==> src/rtl/output_port_arbiter.sv <==
// ---------------------------------------------------------------------------
// output_port_arbiter
//   Allocates one router output port among NUM_IN inputs. Arbitration is
//   round-robin at packet granularity. After an input wins, the port stays
//   locked to it until FLITS_PER_PKT flits have crossed. A credit counter
//   tracks free downstream buffer slots. A flit moves only when at least one
//   credit is available.
//
//   Optional build macro: OPA_CREDIT_CHECK_EN adds the sticky err_o output
//   (credit overflow / valid-without-request misuse detection).
//
// Ports
//   clk           clock, rising edge
//   rst           asynchronous reset, active low
//   req_i         per-input head-flit request for this output
//   valid_i       per-input flit valid
//   credit_ret_i  downstream returned one buffer slot
//   grant_o       one-hot owner, held for the whole packet
//   sel_o         encoded owner index for the crossbar mux
//   xfer_o        a flit moves from the owner this cycle
//   busy_o        port is locked to an owner
//   credit_cnt_o  current credit count
//   err_o         sticky credit/protocol error (OPA_CREDIT_CHECK_EN only)
// ---------------------------------------------------------------------------
module output_port_arbiter #(
  parameter int NUM_IN        = 5,
  parameter int FLITS_PER_PKT = 5,
  parameter int CREDIT_MAX    = 4,
  parameter int SELW          = 3,
  parameter int CW            = 3
) (
  input  logic              clk,
  input  logic              rst,
  input  logic [NUM_IN-1:0] req_i,
  input  logic [NUM_IN-1:0] valid_i,
  input  logic              credit_ret_i,
  output logic [NUM_IN-1:0] grant_o,
  output logic [SELW-1:0]   sel_o,
  output logic              xfer_o,
  output logic              busy_o,
  output logic [CW-1:0]     credit_cnt_o
`ifdef OPA_CREDIT_CHECK_EN
  ,
  output logic              err_o
`endif
);

  localparam int FW = (FLITS_PER_PKT > 1) ? $clog2(FLITS_PER_PKT) : 1;
  localparam logic [FW-1:0] LAST_FLIT = FW'(FLITS_PER_PKT - 1);
  localparam logic [CW-1:0] CRED_FULL = CW'(CREDIT_MAX);

  typedef enum logic [0:0] {
    S_IDLE = 1'b0,
    S_LOCK = 1'b1
  } state_e;

  state_e              state_q, state_d;
  logic [NUM_IN-1:0]   grant_q, grant_d;
  logic [SELW-1:0]     sel_q, sel_d;
  logic                busy_q, busy_d;
  logic [FW-1:0]       flit_q, flit_d;
  logic [SELW-1:0]     rr_q, rr_d;
  logic [CW-1:0]       credit_q, credit_d;

  logic                win_found_s;
  logic [SELW-1:0]     win_idx_s;
  logic                xfer_s;
  int                  idx_v;

  // Flit moves only from the locked owner and only while a credit is free.
  assign xfer_s = (state_q == S_LOCK) && valid_i[sel_q] && (credit_q != {CW{1'b0}});

  // Round-robin search: first requester at or after rr_q, wrapping.
  always_comb begin
    win_found_s = 1'b0;
    win_idx_s   = {SELW{1'b0}};
    idx_v       = 0;
    for (int k = 0; k < NUM_IN; k++) begin
      idx_v = int'(rr_q) + k;
      if (idx_v >= NUM_IN) begin
        idx_v = idx_v - NUM_IN;
      end else begin
        idx_v = idx_v;
      end
      if (!win_found_s && req_i[idx_v]) begin
        win_found_s = 1'b1;
        win_idx_s   = SELW'(idx_v);
      end else begin
        win_found_s = win_found_s;
      end
    end
  end

  // Arbitration / packet-lock FSM next state.
  always_comb begin
    state_d = state_q;
    grant_d = grant_q;
    sel_d   = sel_q;
    busy_d  = busy_q;
    flit_d  = flit_q;
    rr_d    = rr_q;
    case (state_q)
      S_IDLE: begin
        if (win_found_s) begin
          state_d = S_LOCK;
          grant_d = NUM_IN'(1) << win_idx_s;
          sel_d   = win_idx_s;
          busy_d  = 1'b1;
          flit_d  = {FW{1'b0}};
        end else begin
          state_d = S_IDLE;
        end
      end
      S_LOCK: begin
        if (xfer_s) begin
          if (flit_q == LAST_FLIT) begin
            // Tail flit: release the port and move the pointer past the owner.
            state_d = S_IDLE;
            grant_d = {NUM_IN{1'b0}};
            busy_d  = 1'b0;
            flit_d  = {FW{1'b0}};
            if (int'(sel_q) == NUM_IN - 1) begin
              rr_d = {SELW{1'b0}};
            end else begin
              rr_d = sel_q + SELW'(1);
            end
          end else begin
            flit_d = flit_q + FW'(1);
          end
        end else begin
          state_d = S_LOCK;
        end
      end
      default: begin
        state_d = S_IDLE;
        grant_d = {NUM_IN{1'b0}};
        busy_d  = 1'b0;
        flit_d  = {FW{1'b0}};
      end
    endcase
  end

  // Credit counter: simultaneous use and return cancel; returns saturate.
  always_comb begin
    credit_d = credit_q;
    case ({xfer_s, credit_ret_i})
      2'b10: credit_d = credit_q - CW'(1);
      2'b01: begin
        if (credit_q != CRED_FULL) begin
          credit_d = credit_q + CW'(1);
        end else begin
          credit_d = credit_q;
        end
      end
      default: credit_d = credit_q;
    endcase
  end

  // State, owner and credit registers.
  always_ff @(posedge clk or negedge rst) begin
    if (!rst) begin
      state_q  <= S_IDLE;
      grant_q  <= {NUM_IN{1'b0}};
      sel_q    <= {SELW{1'b0}};
      busy_q   <= 1'b0;
      flit_q   <= {FW{1'b0}};
      rr_q     <= {SELW{1'b0}};
      credit_q <= CRED_FULL;
    end else begin
      state_q  <= state_d;
      grant_q  <= grant_d;
      sel_q    <= sel_d;
      busy_q   <= busy_d;
      flit_q   <= flit_d;
      rr_q     <= rr_d;
      credit_q <= credit_d;
    end
  end

`ifdef OPA_CREDIT_CHECK_EN
  logic err_q, err_d;
  logic overflow_s, misuse_s;

  // Overflow: a return arrives with a full counter and nothing consuming it.
  // Misuse: during the arbitration cycle, an input shows a flit without a head request.
  assign overflow_s = credit_ret_i && !xfer_s && (credit_q == CRED_FULL);
  assign misuse_s   = (state_q == S_IDLE) && win_found_s && (|(valid_i & ~req_i));

  // Sticky error flag.
  always_comb begin
    err_d = err_q | overflow_s | misuse_s;
  end

  // Error register, cleared only by reset.
  always_ff @(posedge clk or negedge rst) begin
    if (!rst) begin
      err_q <= 1'b0;
    end else begin
      err_q <= err_d;
    end
  end

  assign err_o = err_q;
`endif

  assign grant_o      = grant_q;
  assign sel_o        = sel_q;
  assign xfer_o       = xfer_s;
  assign busy_o       = busy_q;
  assign credit_cnt_o = credit_q;

endmodule

==> config.mk <==
export PLATFORM = asap7
export DESIGN_NAME = output_port_arbiter
export DESIGN_NICKNAME = d
export VERILOG_FILES = /design/src/rtl/output_port_arbiter.sv
export SDC_FILE = /design/constraint.sdc
export NUM_CORES = 1
export LEC_CHECK = 0
export BUFFER_PORTS_ARGS = -buffer_cell BUFx2_ASAP7_75t_R
export CELL_PAD_IN_SITES_DETAIL_PLACEMENT = 0
export CELL_PAD_IN_SITES_GLOBAL_PLACEMENT = 1
export CORE_MARGIN = 1
export CORE_UTILIZATION = 42
export CORNER = BC
export DETAILED_ROUTE_END_ITERATION = 6
export GPL_ROUTABILITY_DRIVEN = 1
export PLACE_DENSITY = 0.75
export SETUP_SLACK_MARGIN = 40.0
export SLEW_MARGIN = 10
export SYNTH_ARGS = -nofsm -noshare
export SYNTH_HDL_FRONTEND = slang
export SYNTH_SLANG_ARGS = --single-unit
==> constraint.sdc <==
# times in ps, capacitances in fF
create_clock -name clk -period 225 [get_ports clk]
set_input_delay 33.75 -clock clk [delete_from_list [all_inputs] [get_ports clk]]
set_output_delay 33.75 -clock clk [all_outputs]
set_load 1 [all_outputs]
# Yosys cells after proc, flatten, opt, wreduce, memory -nomap -nowiden
# Cells that the tools add are included.
# classes
addsub	13
order_cmp	11
n_eq_ne	9
shifts	1
muxes	51
bitwise_logic	1
n_reduce_logical	17
# ops
op	n
32-bit by 5-bit less-than comparator with 1-bit output, second input constant	5
32-bit two-way mux	5
3-bit two-way mux	10
1-bit two-way mux	22
4-bit by 3-bit subtractor with 5-bit output, second input constant	4
1-bit binary-select mux with 3-bit select	6
4-bit by 3-bit >= comparator with 1-bit output, second input constant	4
5-bit two-way mux	3
3-bit case mux with 2 select lines	2
5-bit case mux with 2 select lines	1
3-bit by 1-bit adder with 3-bit output, second input constant	3
3-bit by 2-bit adder with 4-bit output, second input constant	2
3-bit == test, second input constant	2
1-bit logical AND	6
2-bit AND reduction	3
3-bit AND reduction	2
1-bit by 3-bit << shifter with 5-bit output, first input constant	1
3-bit by 1-bit adder with 4-bit output, second input constant	1
3-bit by 3-bit adder with 4-bit output, second input constant	1
1-bit logical NOT	4
3-bit by 4-bit less-than comparator with 1-bit output, second input constant	1
2-bit by 1-bit != test with 1-bit output, second input constant	2
2-bit != test, second input constant	2
1-bit case mux with 2 select lines	2
other kinds (9)	9
# totals
ff_bits	19
output_inout_bits	13

# Logic depth before layout (Yosys ltp)
# Gate-level depths: netlist of the first run.
# depth
ltp_word	21
mapped_depth	11
ltp_nobuf	8

# Worst setup path after synthesis of the first run
# Ideal clock, no wire load.
# synth_path
path_kind	reg-to-reg
startpoint	reg rr_q[0]
endpoint	reg grant_q[0] (netlist: grant_o[0])
setup_time_ps	14.9
arrival_ps	238.9
t_required_ps	210.1
slack_ps	-28.8
stages_incl_launch_ff	12
period_less_slack_ps	253.8
path_cell_list	DFFASRHQNx1 > INVx1 > BUFx3 > AND2x2 > AOI221x1 > AO32x1 > BUFx6f > AND3x2 > BUFx6f > NAND3x1 > AND4x1 > AO32x1
# synth_between
elab_chain_cells	21
word_cells_on_any_way	57
classes_between	add/sub: 9; order compare: 5; eq/ne: 1; shift: 1; mux: 32; reduce/logical: 9
# synth_rtl
item	line_no	source
start: declaration	62	logic [SELW-1:0] rr_q, rr_d;
start signal: assignment	167	rr_q <= {SELW{1'b0}};
start signal: assignment	175	rr_q <= rr_d;
branches (longest 21 deep; another with 4-bit by 3-bit subtractor with 5-bit output)	-	
end signal: assignment	163	grant_q <= {NUM_IN{1'b0}};
end signal: assignment	171	grant_q <= grant_d;
end: declaration	58	logic [NUM_IN-1:0] grant_q, grant_d;
# Several ways; the timed one is not identified. The select of a mux whose other input is x is not followed.
# A chain may end at the register's enable or synchronous reset.

# Final worst setup path of the first run
# layout_path
startpoint	reg rr_q[2]
endpoint	reg grant_q[3] (netlist: grant_o[3])
# The elaborated chain is that of the path after synthesis.

==> results of run 1 <==
## cells in the final DEF (no fill, tap or decap), types with 2 or more instances in the layout
cell                     netlist  layout
OR3x1_ASAP7_75t_R             11      10
AO221x1_ASAP7_75t_R            5       5
OA21x2_ASAP7_75t_R            12      12
INVx1_ASAP7_75t_R             26      22
AO32x1_ASAP7_75t_R             9       9
NOR2x1_ASAP7_75t_R             8       7
AND2x2_ASAP7_75t_R            17      15
TIEHIx1_ASAP7_75t_R            1      19
NAND3x2_ASAP7_75t_R            0       2
AND2x4_ASAP7_75t_R             2       4
BUFx2_ASAP7_75t_R              7      26
NAND2x1_ASAP7_75t_R            8       8
AOI22x1_ASAP7_75t_R            4       4
INVx2_ASAP7_75t_R              2       5
DFFASRHQNx1_ASAP7_75t_R       19      19
OR2x2_ASAP7_75t_R              5       5
AND3x4_ASAP7_75t_R             0       2
OR4x1_ASAP7_75t_R              2       2
OA211x2_ASAP7_75t_R            7       7
AND3x1_ASAP7_75t_R            15      14
AO22x2_ASAP7_75t_R             0       2
OA31x2_ASAP7_75t_R             2       2
AOI21x1_ASAP7_75t_R            8       8
AO21x1_ASAP7_75t_R            17      17
BUFx6f_ASAP7_75t_R             4      16
BUFx3_ASAP7_75t_R              4      48
AOI221x1_ASAP7_75t_R           3       3
OAI21x1_ASAP7_75t_R            4       4
XNOR2x2_ASAP7_75t_R            5       5
AND4x1_ASAP7_75t_R             3       2
## final cells by class
class	instances	area, sq um
Inverter	28	1.34
Fill cell	371	24.9
Sequential cell	19	7.20
Tap cell	58	1.69
Timing Repair Buffer	87	8.21
Tie cell	19	0.831
Multi-Input combinational cell	164	18.8
Clock buffer	4	0.452
## path summary, 6_finish.rpt
| path | from | to | slack (ps) | depth (start not counted) |
|---|---|---|---|---|
| min in group clk | credit_ret_i | credit_cnt_o[0]$_DFFE_PN0P_ | 38 | 4 |
| max reg2reg | rr_q[2]$_DFFE_PN0P_ | grant_o[3]$_DFFE_PN0P_ | -33 | 10 |
| min | rst | credit_cnt_o[0]$_DFFE_PN0P_ | 3 | 1 |
| max in group asynchronous | rst | credit_cnt_o[2]$_DFFE_PN1P_ | 190 | 1 |
| max | rr_q[2]$_DFFE_PN0P_ | grant_o[3]$_DFFE_PN0P_ | -33 | 10 |
| min reg2reg | grant_o[1]$_DFFE_PN0P_ | grant_o[1]$_DFFE_PN0P_ | 46 | 2 |
## per-stage QoR
stage | instance area, sq um | setup TNS (ps)
2_1_floorplan | 29.5 | -245
3_3_place_gp | 36.5 | -229
3_5_place_dp | 36.5 | -246
4_1_cts | 37.4 | -330
5_1_grt | 38.5 | -474
6_report | 38.5 | -372
## power breakdown
part	switching (mW)	leakage, nW	internal [mW]
Sequential	0.0512	2.18	0.204
Combinational	0.673	22.1	0.799
Clock	0.0417	0.359	0.0481
Total	0.766	24.7	1.05
## worst reg2reg max path, stage by stage, from the launching register on
cell                     delay (ps)
DFFASRHQNx1_ASAP7_75t_R          51
BUFx6f_ASAP7_75t_R               19
NAND2x2_ASAP7_75t_R               8
OA211x2_ASAP7_75t_R              27
OR3x1_ASAP7_75t_R                20
AO32x1_ASAP7_75t_R               24
BUFx3_ASAP7_75t_R                18
AND4x1_ASAP7_75t_R               14
AO221x1_ASAP7_75t_R              26
OR3x1_ASAP7_75t_R                26
AO32x1_ASAP7_75t_R               25
## logic make-up after synthesis
| logic type | count (synthesis) |
|---|---|
| buffers and inverters | 44 |
| AOI/OAI and AO/OA | 79 |
| xor gates and xnor gates | 6 |
| and+or+nand+nor | 77 |
| DFF | 19 |
| other | 1 |
| adders and majority gates | 1 |
## flip-flops by register name, indices dropped and copies added (netlist names)
name	cells
busy_o	1
sel_o	3
rr_q	3
grant_o	5
flit_q	3
credit_cnt_o	3
state_q	1
## timing repair
item | in CTS | in global routing
pin swaps | 3 | 7
gates cloned | 0 | 1
endpoints found under the setup margin | 21 | 21
setup buffers | 4 | 6
gates resized for setup | 6 | 12
## per-layer routing
layer  routed length, microns  vias to the layer above
M1                          -                      979
M2                        274                     1343
M3                        299                      119
M4                         45                       18
M5                         10                        0
M6                          0                        0
M7                          0                        -
==> impl_metrics.yaml, run 1 <==
worst_setup_path:
  timing.critical_path.required_ps: 258
  critical_path_start_type: "register"
  timing.critical_path.fanout_max: 9
  timing.critical_path.to_type: "register"
  worstPathArrival_ps: 291
  maximum_single_stage_delay_on_the_critical_path_ps: 51
  crit_path_buf_inv_count: 2
  cpMaxStageDelayCell: "DFFASRHQNx1_ASAP7_75t_R"
  timing.setup.critical_path_class: "register to register"
  path_delay_family: "compound AO/OA/AOI/OAI gates"
  worstPathCellList: "BUFx6f > NAND2x2 > OA211x2 > OR3x1 > AO32x1 > BUFx3 > AND4x1 > AO221x1 > OR3x1 > AO32x1"
die:
  dieWidth_microns: 10.2
  io_pins: 26
  core_area_sq_um: 63.4
  die_y_extent_microns: 10.2
  initial_utilization_pct: 44.3
  num_rows: 29
  die-area_sq_um: 104
global_routing:
  maximum_number_of_pins_on_one_net_before_global_route_repair: 20
  grt_util_m2_pct: 19.2
  first_global_vias: 2211
  grt.total_usage_pct: 7.69
  grt.busiest_layer: "M2"
  globalRoutem4Util_pct: 2.18
  grt_first_pass_wirelength_microns: 1020
  grt_use_m3_pct: 14.9
  grt_remaining_overflow: 0
timing:
  timing_worst_slew_pin_value_ps: 64.1
  maximum_clock_frequency_mhz: 3870
  fin_worst_hold_slack_ps: 2.65
  slew_headroom_pct: 80.0
  layout_setup_ws_ps: -33.2
  report.final.hold_viol_count: 0
  finalWorstPathRequiredPeriod_ps: 258
  rsz_0062_raised_after_global_routing: "yes"
  finalCritPeriodShare_pct: 115
  setup_skew_ps: 3.98
  final-setup-viol-count: 18
  final-max-slew-violation-count: 0
synthesis:
  synth.area.top_cells: "DFFASRHQNx1_ASAP7_75t_R 26%, AND2x2_ASAP7_75t_R 5.3%, AO21x1_ASAP7_75t_R 5.3%"
  synth_commonest_cells: "26 x INVx1_ASAP7_75t_R, 19 x DFFASRHQNx1_ASAP7_75t_R, 17 x AND2x2_ASAP7_75t_R, 17 x AO21x1_ASAP7_75t_R, 15 x AND3x1_ASAP7_75t_R"
  netlist_area_sq_um: 28.1
  synth-warning-count: 1
  synth-compound-area-share_pct: 34.3
  yosysSeqAreaShare_pct: 25.7
  netlist-cell-type-count: 40
  main_combinational_cell_family_by_area_after_synthesis: "compound AO/OA/AOI/OAI gates"
  postSynthRegisterBits: 19
  fraction_of_synthesized_cell_area_in_xor_and_xnor_cells_pct: 3.43
  synth-simple-area-share_pct: 26.0
  synthDominantCellAreaShare_pct: 25.7
  synth_top_flop_cell: "DFFASRHQNx1_ASAP7_75t_R"
  yosys.area.top_type: "DFFASRHQNx1_ASAP7_75t_R"
  syn_area_per_cell_sq_um: 0.124
  synthArstFlopShare_pct: 100
  post_synthesis_share_of_cell_area_spent_on_full_adders_half_adders_and_majority_gates_pct: 0.468
  yosys.cell_count.top_type: "INVx1_ASAP7_75t_R"
  synthesis.instances: 227
cts:
  worst_setup_hold_path_clk_slew_ps: 27
  clkLatencyLatePin_ps: 35
  htreeDepth: 1
  clock_tree.buffer_depth: 2
  ctsHoldBuffers: 0
  tritoncts: "done"
  clock-sinks: 19
  cts-buffers-inserted: 3
  cts_root_buf: "BUFx2_ASAP7_75t_R"
routing:
  detail_route.wirelength_microns: 631
  detail_route.vias_per_cell: 6.49
  first_iter_violations: 38
  postRouteAntennaNets: 0
  drt-pass1-iter-count: 3
  via_count: 2459
  drcViolationCount: 0
  routed_wire_length_per_instance_microns: 1.66
status:
  failed_checks: "negative setup slack"
  run_status: "complete, but fails checks"
placed_design:
  gp_congestion: 0.563
  post-place-cells: 364
  post_place_setup_slack_ps: -29.9
  io_buffer_count: 25
  hpwlAfterDp_microns: 498
power:
  vdd_ir_drop_max_mv: 10.6
  static-leakage-power_nw: 24.7
  power.total_mw: 1.82
  powerDensity_mw_per_mm2: 47100
cells_and_area:
  post_route_cells_drive_above_1_share_pct: 51.1
  final_cells: 379
  fin_nets: 335
  area_growth_pct: 37.3
  antenna_cells: 0
  finish.utilization_pct: 60.8
run:
  drv.max_cap_violation_count: 0
hold_path:
  hold_class: "input port to asynchronous set/reset pin"
(Power assumes the default switching activity.)
==> run 2: changes to the inputs <==
--- a/config.mk
+++ b/config.mk
@@ -8,6 +8,7 @@
 export BUFFER_PORTS_ARGS = -buffer_cell BUFx2_ASAP7_75t_R
 export CELL_PAD_IN_SITES_DETAIL_PLACEMENT = 0
 export CELL_PAD_IN_SITES_GLOBAL_PLACEMENT = 1
+export CORE_ASPECT_RATIO = 0.6
 export CORE_MARGIN = 1
 export CORE_UTILIZATION = 42
 export CORNER = BC
==> constraint.sdc (replaced) <==
# times in ps, capacitances in fF
create_clock -name clk -period 225 [get_ports clk]
set_input_delay 33.75 -clock clk [delete_from_list [all_inputs] [get_ports clk]]
set_output_delay 33.75 -clock clk [all_outputs]
set_load 2 [all_outputs]
==> impl_metrics.yaml, run 2 (synthesized netlist as in run 1, its figures left out) <==
routing:
  via_count: 2569
  postRouteAntennaNets: 0
  drcViolationCount: 0
  drt-pass1-iter-count: 2
  detail_route.wirelength_microns: 657
  routed_wire_length_per_instance_microns: 1.76
  detail_route.vias_per_cell: 6.87
  first_iter_violations: 88
timing:
  slew_headroom_pct: 79.4
  report.final.hold_viol_count: 0
  setup_skew_ps: 3.65
  final-max-slew-violation-count: 0
  finalCritPeriodShare_pct: 116
  timing_worst_slew_pin_value_ps: 66.1
  rsz_0062_raised_after_global_routing: "yes"
  finalWorstPathRequiredPeriod_ps: 262
  maximum_clock_frequency_mhz: 3820
  final-setup-viol-count: 20
  fin_worst_hold_slack_ps: 1.09
  layout_setup_ws_ps: -36.6
worst_setup_path:
  r2r-end: "grant_o[1]$_DFFE_PN0P_"
  timing.critical_path.to_type: "register"
  timing.critical_path.required_ps: 249
  cpMaxStageDelayCell: "DFFASRHQNx1_ASAP7_75t_R"
  worstPathCellList: "BUFx6f > NAND2x2 > OA211x2 > OR3x1 > AO32x1 > BUFx3 > OR3x1 > AOI22x1 > AO221x1 > AO32x1"
  crit_path_buf_inv_count: 2
  maximum_single_stage_delay_on_the_critical_path_ps: 52
  timing.critical_path.fanout_max: 5
  r2r_setup_slack_ps: -37
  r2r_start: "rr_q[2]$_DFFE_PN0P_"
  rr_worst_depth: 10
  critical_path_start_type: "register"
  path_delay_family: "compound AO/OA/AOI/OAI gates"
  timing.setup.critical_path_class: "register to register"
  worstPathArrival_ps: 285
cells_and_area:
  post_route_cells_drive_above_1_share_pct: 51.2
  most_frequent_cells_in_the_layout: "55 x BUFx3_ASAP7_75t_R, 27 x BUFx2_ASAP7_75t_R, 23 x INVx1_ASAP7_75t_R"
  finalInstanceArea_sq_um: 38.7
  nFillCells: 360
  antenna_cells: 0
  fin_nets: 342
  area_growth_pct: 37.7
  mostFrequentLayoutCell: "BUFx3_ASAP7_75t_R"
  largest_register_ff_count: 5
power:
  power.share.switching_pct: 42.4
  vdd_ir_drop_max_mv: 20.0
  powerDensity_mw_per_mm2: 48400
  static-leakage-power_nw: 24.9
  comb_power_share_pct: 81.5
  netSwitchingPower_uw: 793
  power.sequential.fraction_pct: 13.6
  power.total_mw: 1.87
  cell_internal_pwr_mw: 1.08
  power.share.clock_pct: 4.9
die:
  die_y_extent_microns: 8.33
  core_area_sq_um: 65.1
  initial_utilization_pct: 43.1
  dieWidth_microns: 12.6
  num_rows: 23
  io_pins: 26
  die-area_sq_um: 105
status:
  failed_checks: "negative setup slack"
  run_status: "complete, but fails checks"
cts:
  cts_root_buf: "BUFx2_ASAP7_75t_R"
  tritoncts: "done"
  clock_tree.buffer_depth: 2
  worst_setup_hold_path_clk_slew_ps: 27
  ctsHoldBuffers: 0
  clkLatencyLatePin_ps: 36
  cts-buffers-inserted: 3
  clock-sinks: 19
  htreeDepth: 1
run:
  drv.max_cap_violation_count: 0
hold_path:
  hold_class: "input port to asynchronous set/reset pin"
global_routing:
  maximum_number_of_pins_on_one_net_before_global_route_repair: 20
  grt.total_usage_pct: 7.65
  grt_first_pass_wirelength_microns: 1060
  first_global_vias: 2207
  grt_remaining_overflow: 0
placed_design:
  postPlaceCellArea_sq_um: 36.3
  hpwlAfterDp_microns: 511
  gp_congestion: 0.565
  io_buffer_count: 25
==> run 2: cell count changes in the layout (fill, tap and decap cells not counted), moves of 2 or more <==
cell | before | now
BUFx3_ASAP7_75t_R | 48 | 55
AO22x1_ASAP7_75t_R | 1 | 3
AO22x2_ASAP7_75t_R | 2 | 0
INVx2_ASAP7_75t_R | 5 | 3
==> run 2: worst max path at each step <==
stage | startpoint | to | slack (ps) | depth (start not counted)
after floorplan | rr_q[0]$_DFFE_PN0P_ | grant_o[0]$_DFFE_PN0P_ | -28 | 10
after global placement | rr_q[2]$_DFFE_PN0P_ | grant_o[1]$_DFFE_PN0P_ | -33 | 9
after detailed placement | rr_q[2]$_DFFE_PN0P_ | grant_o[3]$_DFFE_PN0P_ | -37 | 9
after CTS | rr_q[2]$_DFFE_PN0P_ | grant_o[1]$_DFFE_PN0P_ | -35 | 10
after global routing | rr_q[2]$_DFFE_PN0P_ | grant_o[1]$_DFFE_PN0P_ | -43 | 10
final | rr_q[2]$_DFFE_PN0P_ | grant_o[1]$_DFFE_PN0P_ | -37 | 10
==> run 2: metal layers <==
metal | track usage, % | wire (microns) | up-vias
M4 | 2.01 | 71 | 11
M5 | 0.946 | 10 | 0
M2 | 21.8 | 297 | 1397
M1 | - | - | 992
M3 | 12.5 | 278 | 169
M7 | 0 | 0 | -
M6 | 0 | 0 | 0
==> run 2: final cells by class <==
cell class | instances | area, sq um | area share (%)
clock buffer | 4 | 0.452 | 1.17
inverter | 28 | 1.34 | 3.47
multi-input combinational | 163 | 18.6 | 48.1
sequential | 19 | 7.20 | 18.6
tap | 46 | 1.34 | 3.47
tie | 19 | 0.831 | 2.15
timing repair buffer | 95 | 8.89 | 23.0
==> run 2: power by group through the flow <==
stage / clock network, mW / logic (mW) / registers (mW)
2_1_floorplan: 0 / 1.04 / 0.253
3_3_place_gp: 0 / 1.39 / 0.257
3_5_place_dp: 0 / 1.39 / 0.257
4_1_cts: 0.0916 / 1.46 / 0.255
5_1_grt: 0.0950 / 1.58 / 0.259
6_report: 0.0918 / 1.52 / 0.255
==> run 2: stage by stage <==
| step | instances | TNS, ps | utilization (%) | worst slack, ps |
|---|---|---|---|---|
| 2_1_floorplan | 245 | -252 | - | -28.3 |
| 3_3_place_gp | 356 | -320 | 55.8 | -33.0 |
| 3_5_place_dp | 356 | -361 | 55.8 | -37.2 |
| 4_1_cts | 367 | -398 | 58.1 | -35.0 |
| 5_1_grt | 374 | -626 | 59.4 | -43.4 |
| 6_report | 374 | -508 | 59.4 | -36.6 |
==> run 2: what timing repair did <==
action,in CTS,in global routing
pin swaps,11,17
gates cloned,1,0
gates resized for setup,11,7
setup endpoints to repair,21,21
setup buffers,6,7
==> run 3: changes to the inputs <==
--- a/config.mk
+++ b/config.mk
@@ -14,6 +14,7 @@
 export CORNER = BC
 export DETAILED_ROUTE_END_ITERATION = 6
 export GPL_ROUTABILITY_DRIVEN = 1
+export HOLD_SLACK_MARGIN = 10.0
 export PLACE_DENSITY = 0.75
 export SETUP_SLACK_MARGIN = 40.0
 export SLEW_MARGIN = 10
==> impl_metrics.yaml, run 3 (synthesized netlist as in run 1, its figures left out) <==
status:
  run_status: "complete, but fails checks"
  failed_checks: "negative setup slack"
cells_and_area:
  register_area_sq_um: 7.20
  multiInputGateArea_sq_um: 18.6
  most_frequent_cells_in_the_layout: "55 x BUFx3_ASAP7_75t_R, 28 x BUFx2_ASAP7_75t_R, 23 x INVx1_ASAP7_75t_R"
  final_cells: 375
  antenna_cells: 0
  post_route_cells_drive_above_1_share_pct: 51.4
  area_growth_pct: 38.0
  finish.utilization_pct: 59.5
  finalInstanceArea_sq_um: 38.7
  largest_register_ff_count: 5
  mostFrequentLayoutCell: "BUFx3_ASAP7_75t_R"
  nFillCells: 361
  fin_nets: 343
timing:
  slew_headroom_pct: 79.2
  final-setup-viol-count: 20
  setup_skew_ps: 3.66
  finalCritPeriodShare_pct: 116
  fin_worst_hold_slack_ps: 12.3
  report.final.hold_viol_count: 0
  layout_setup_ws_ps: -36.4
  maximum_clock_frequency_mhz: 3830
  final-max-slew-violation-count: 0
  finalWorstPathRequiredPeriod_ps: 261
  rsz_0062_raised_after_global_routing: "yes"
  timing_worst_slew_pin_value_ps: 66.7
global_routing:
  grt_remaining_overflow: 0
  maximum_number_of_pins_on_one_net_before_global_route_repair: 20
  grt.total_usage_pct: 7.65
  first_global_vias: 2212
  grt_first_pass_wirelength_microns: 1060
cts:
  clock-sinks: 19
  clkLatencyLatePin_ps: 36
  cts-buffers-inserted: 3
  tritoncts: "done"
  cts_root_buf: "BUFx2_ASAP7_75t_R"
  worst_setup_hold_path_clk_slew_ps: 27
  htreeDepth: 1
  clock_tree.buffer_depth: 2
placed_design:
  hpwlAfterDp_microns: 511
  post-place-cells: 356
  gp_congestion: 0.565
  io_buffer_count: 25
  postPlaceCellArea_sq_um: 36.3
power:
  static-leakage-power_nw: 25.0
  comb_power_share_pct: 81.5
  vdd_ir_drop_max_mv: 20.0
  power.sequential.fraction_pct: 13.6
  netSwitchingPower_uw: 793
  power.share.clock_pct: 4.9
  cell_internal_pwr_mw: 1.08
  power.share.switching_pct: 42.4
  power.total_mw: 1.87
  powerDensity_mw_per_mm2: 48400
routing:
  via_count: 2558
  drcViolationCount: 0
  drt-pass1-iter-count: 2
  m4_wl_post_dr_microns: 71
  detail_route.wirelength_microns: 657
  first_iter_violations: 92
  detail_route.vias_per_cell: 6.82
  postRouteAntennaNets: 0
  dr_wl_m3_microns: 276
  routed_wire_length_per_instance_microns: 1.75
  detail_route.wirelength.m2_microns: 299
run:
  drv.max_cap_violation_count: 0
worst_setup_path:
  timing.critical_path.fanout_max: 5
  timing.setup.critical_path_class: "register to register"
  timing.critical_path.required_ps: 249
  timing.critical_path.to_type: "register"
  critical_path_start_type: "register"
  worstPathArrival_ps: 285
die:
  initial_utilization_pct: 43.1
  die_y_extent_microns: 8.33
  num_rows: 23
  io_pins: 26
  core_area_sq_um: 65.1
  dieWidth_microns: 12.6
  die-area_sq_um: 105
hold_path:
  hold_class: "input port to asynchronous set/reset pin"
## run 3: per-stage QoR
step / setup TNS (ps) / worst slack (ps)
after detailed placement: -361 / -37.2
after CTS: -398 / -35.0
after global routing: -626 / -43.4
after global placement: -320 / -33.0
final: -513 / -36.4
after floorplan: -252 / -28.3
## run 3: timing repair
action | 4_1_cts | 5_1_grt
gates cloned | 1 | 0
endpoints found under the setup margin | 21 | 21
pin swaps | 11 | 17
endpoints found under the hold margin | 18 | 0
hold buffers | 1 | 0
setup buffers | 6 | 7
gates resized for setup | 11 | 7
## run 3: area by class of cell
type / instances / area share (%)
multi-input combinational: 163 / 48.0
tap: 46 / 3.46
sequential: 19 / 18.6
inverter: 28 / 3.46
timing repair buffer: 96 / 23.2
clock buffer: 4 / 1.17
tie: 19 / 2.15
## run 3: worst paths after layout
kind	startpoint	to	slack, ps	cells after the start
max	rr_q[2]$_DFFE_PN0P_	grant_o[1]$_DFFE_PN0P_	-36	10
min	rst	grant_o[4]$_DFFE_PN0P_	12	2
max reg2reg	rr_q[2]$_DFFE_PN0P_	grant_o[1]$_DFFE_PN0P_	-36	10
min reg2reg	grant_o[0]$_DFFE_PN0P_	grant_o[0]$_DFFE_PN0P_	47	2
max in group asynchronous	rst	credit_cnt_o[2]$_DFFE_PN1P_	175	2
min in group clk	credit_ret_i	credit_cnt_o[1]$_DFFE_PN0P_	40	4
## run 3: power groups by stage
stage / clock, mW / combinational, mW / sequential, mW
finish: 0.0919 / 1.53 / 0.255
CTS: 0.0916 / 1.46 / 0.255
detailed placement: 0 / 1.39 / 0.257
global placement: 0 / 1.39 / 0.257
floorplan: 0 / 1.04 / 0.253
global route: 0.0950 / 1.58 / 0.259
## run 3: routing by layer
metal	vias to the layer above	share of wire (%)	global-route usage [%]
M6	0	0	0
M2	1391	46	21.7
M4	11	11	2.01
M3	162	42	12.5
M1	994	-	-
M5	0	1.4	0.946
M7	-	0	0
## run 3: critical path, cell delays in order (launching register included)
cell and delay (ps):
DFFASRHQNx1_ASAP7_75t_R 52, BUFx6f_ASAP7_75t_R 18, NAND2x2_ASAP7_75t_R 7, OA211x2_ASAP7_75t_R 27, OR3x1_ASAP7_75t_R 20, AO32x1_ASAP7_75t_R 27, BUFx3_ASAP7_75t_R 19, OR3x1_ASAP7_75t_R 23
AOI22x1_ASAP7_75t_R 13, AO221x1_ASAP7_75t_R 23, AO32x1_ASAP7_75t_R 20
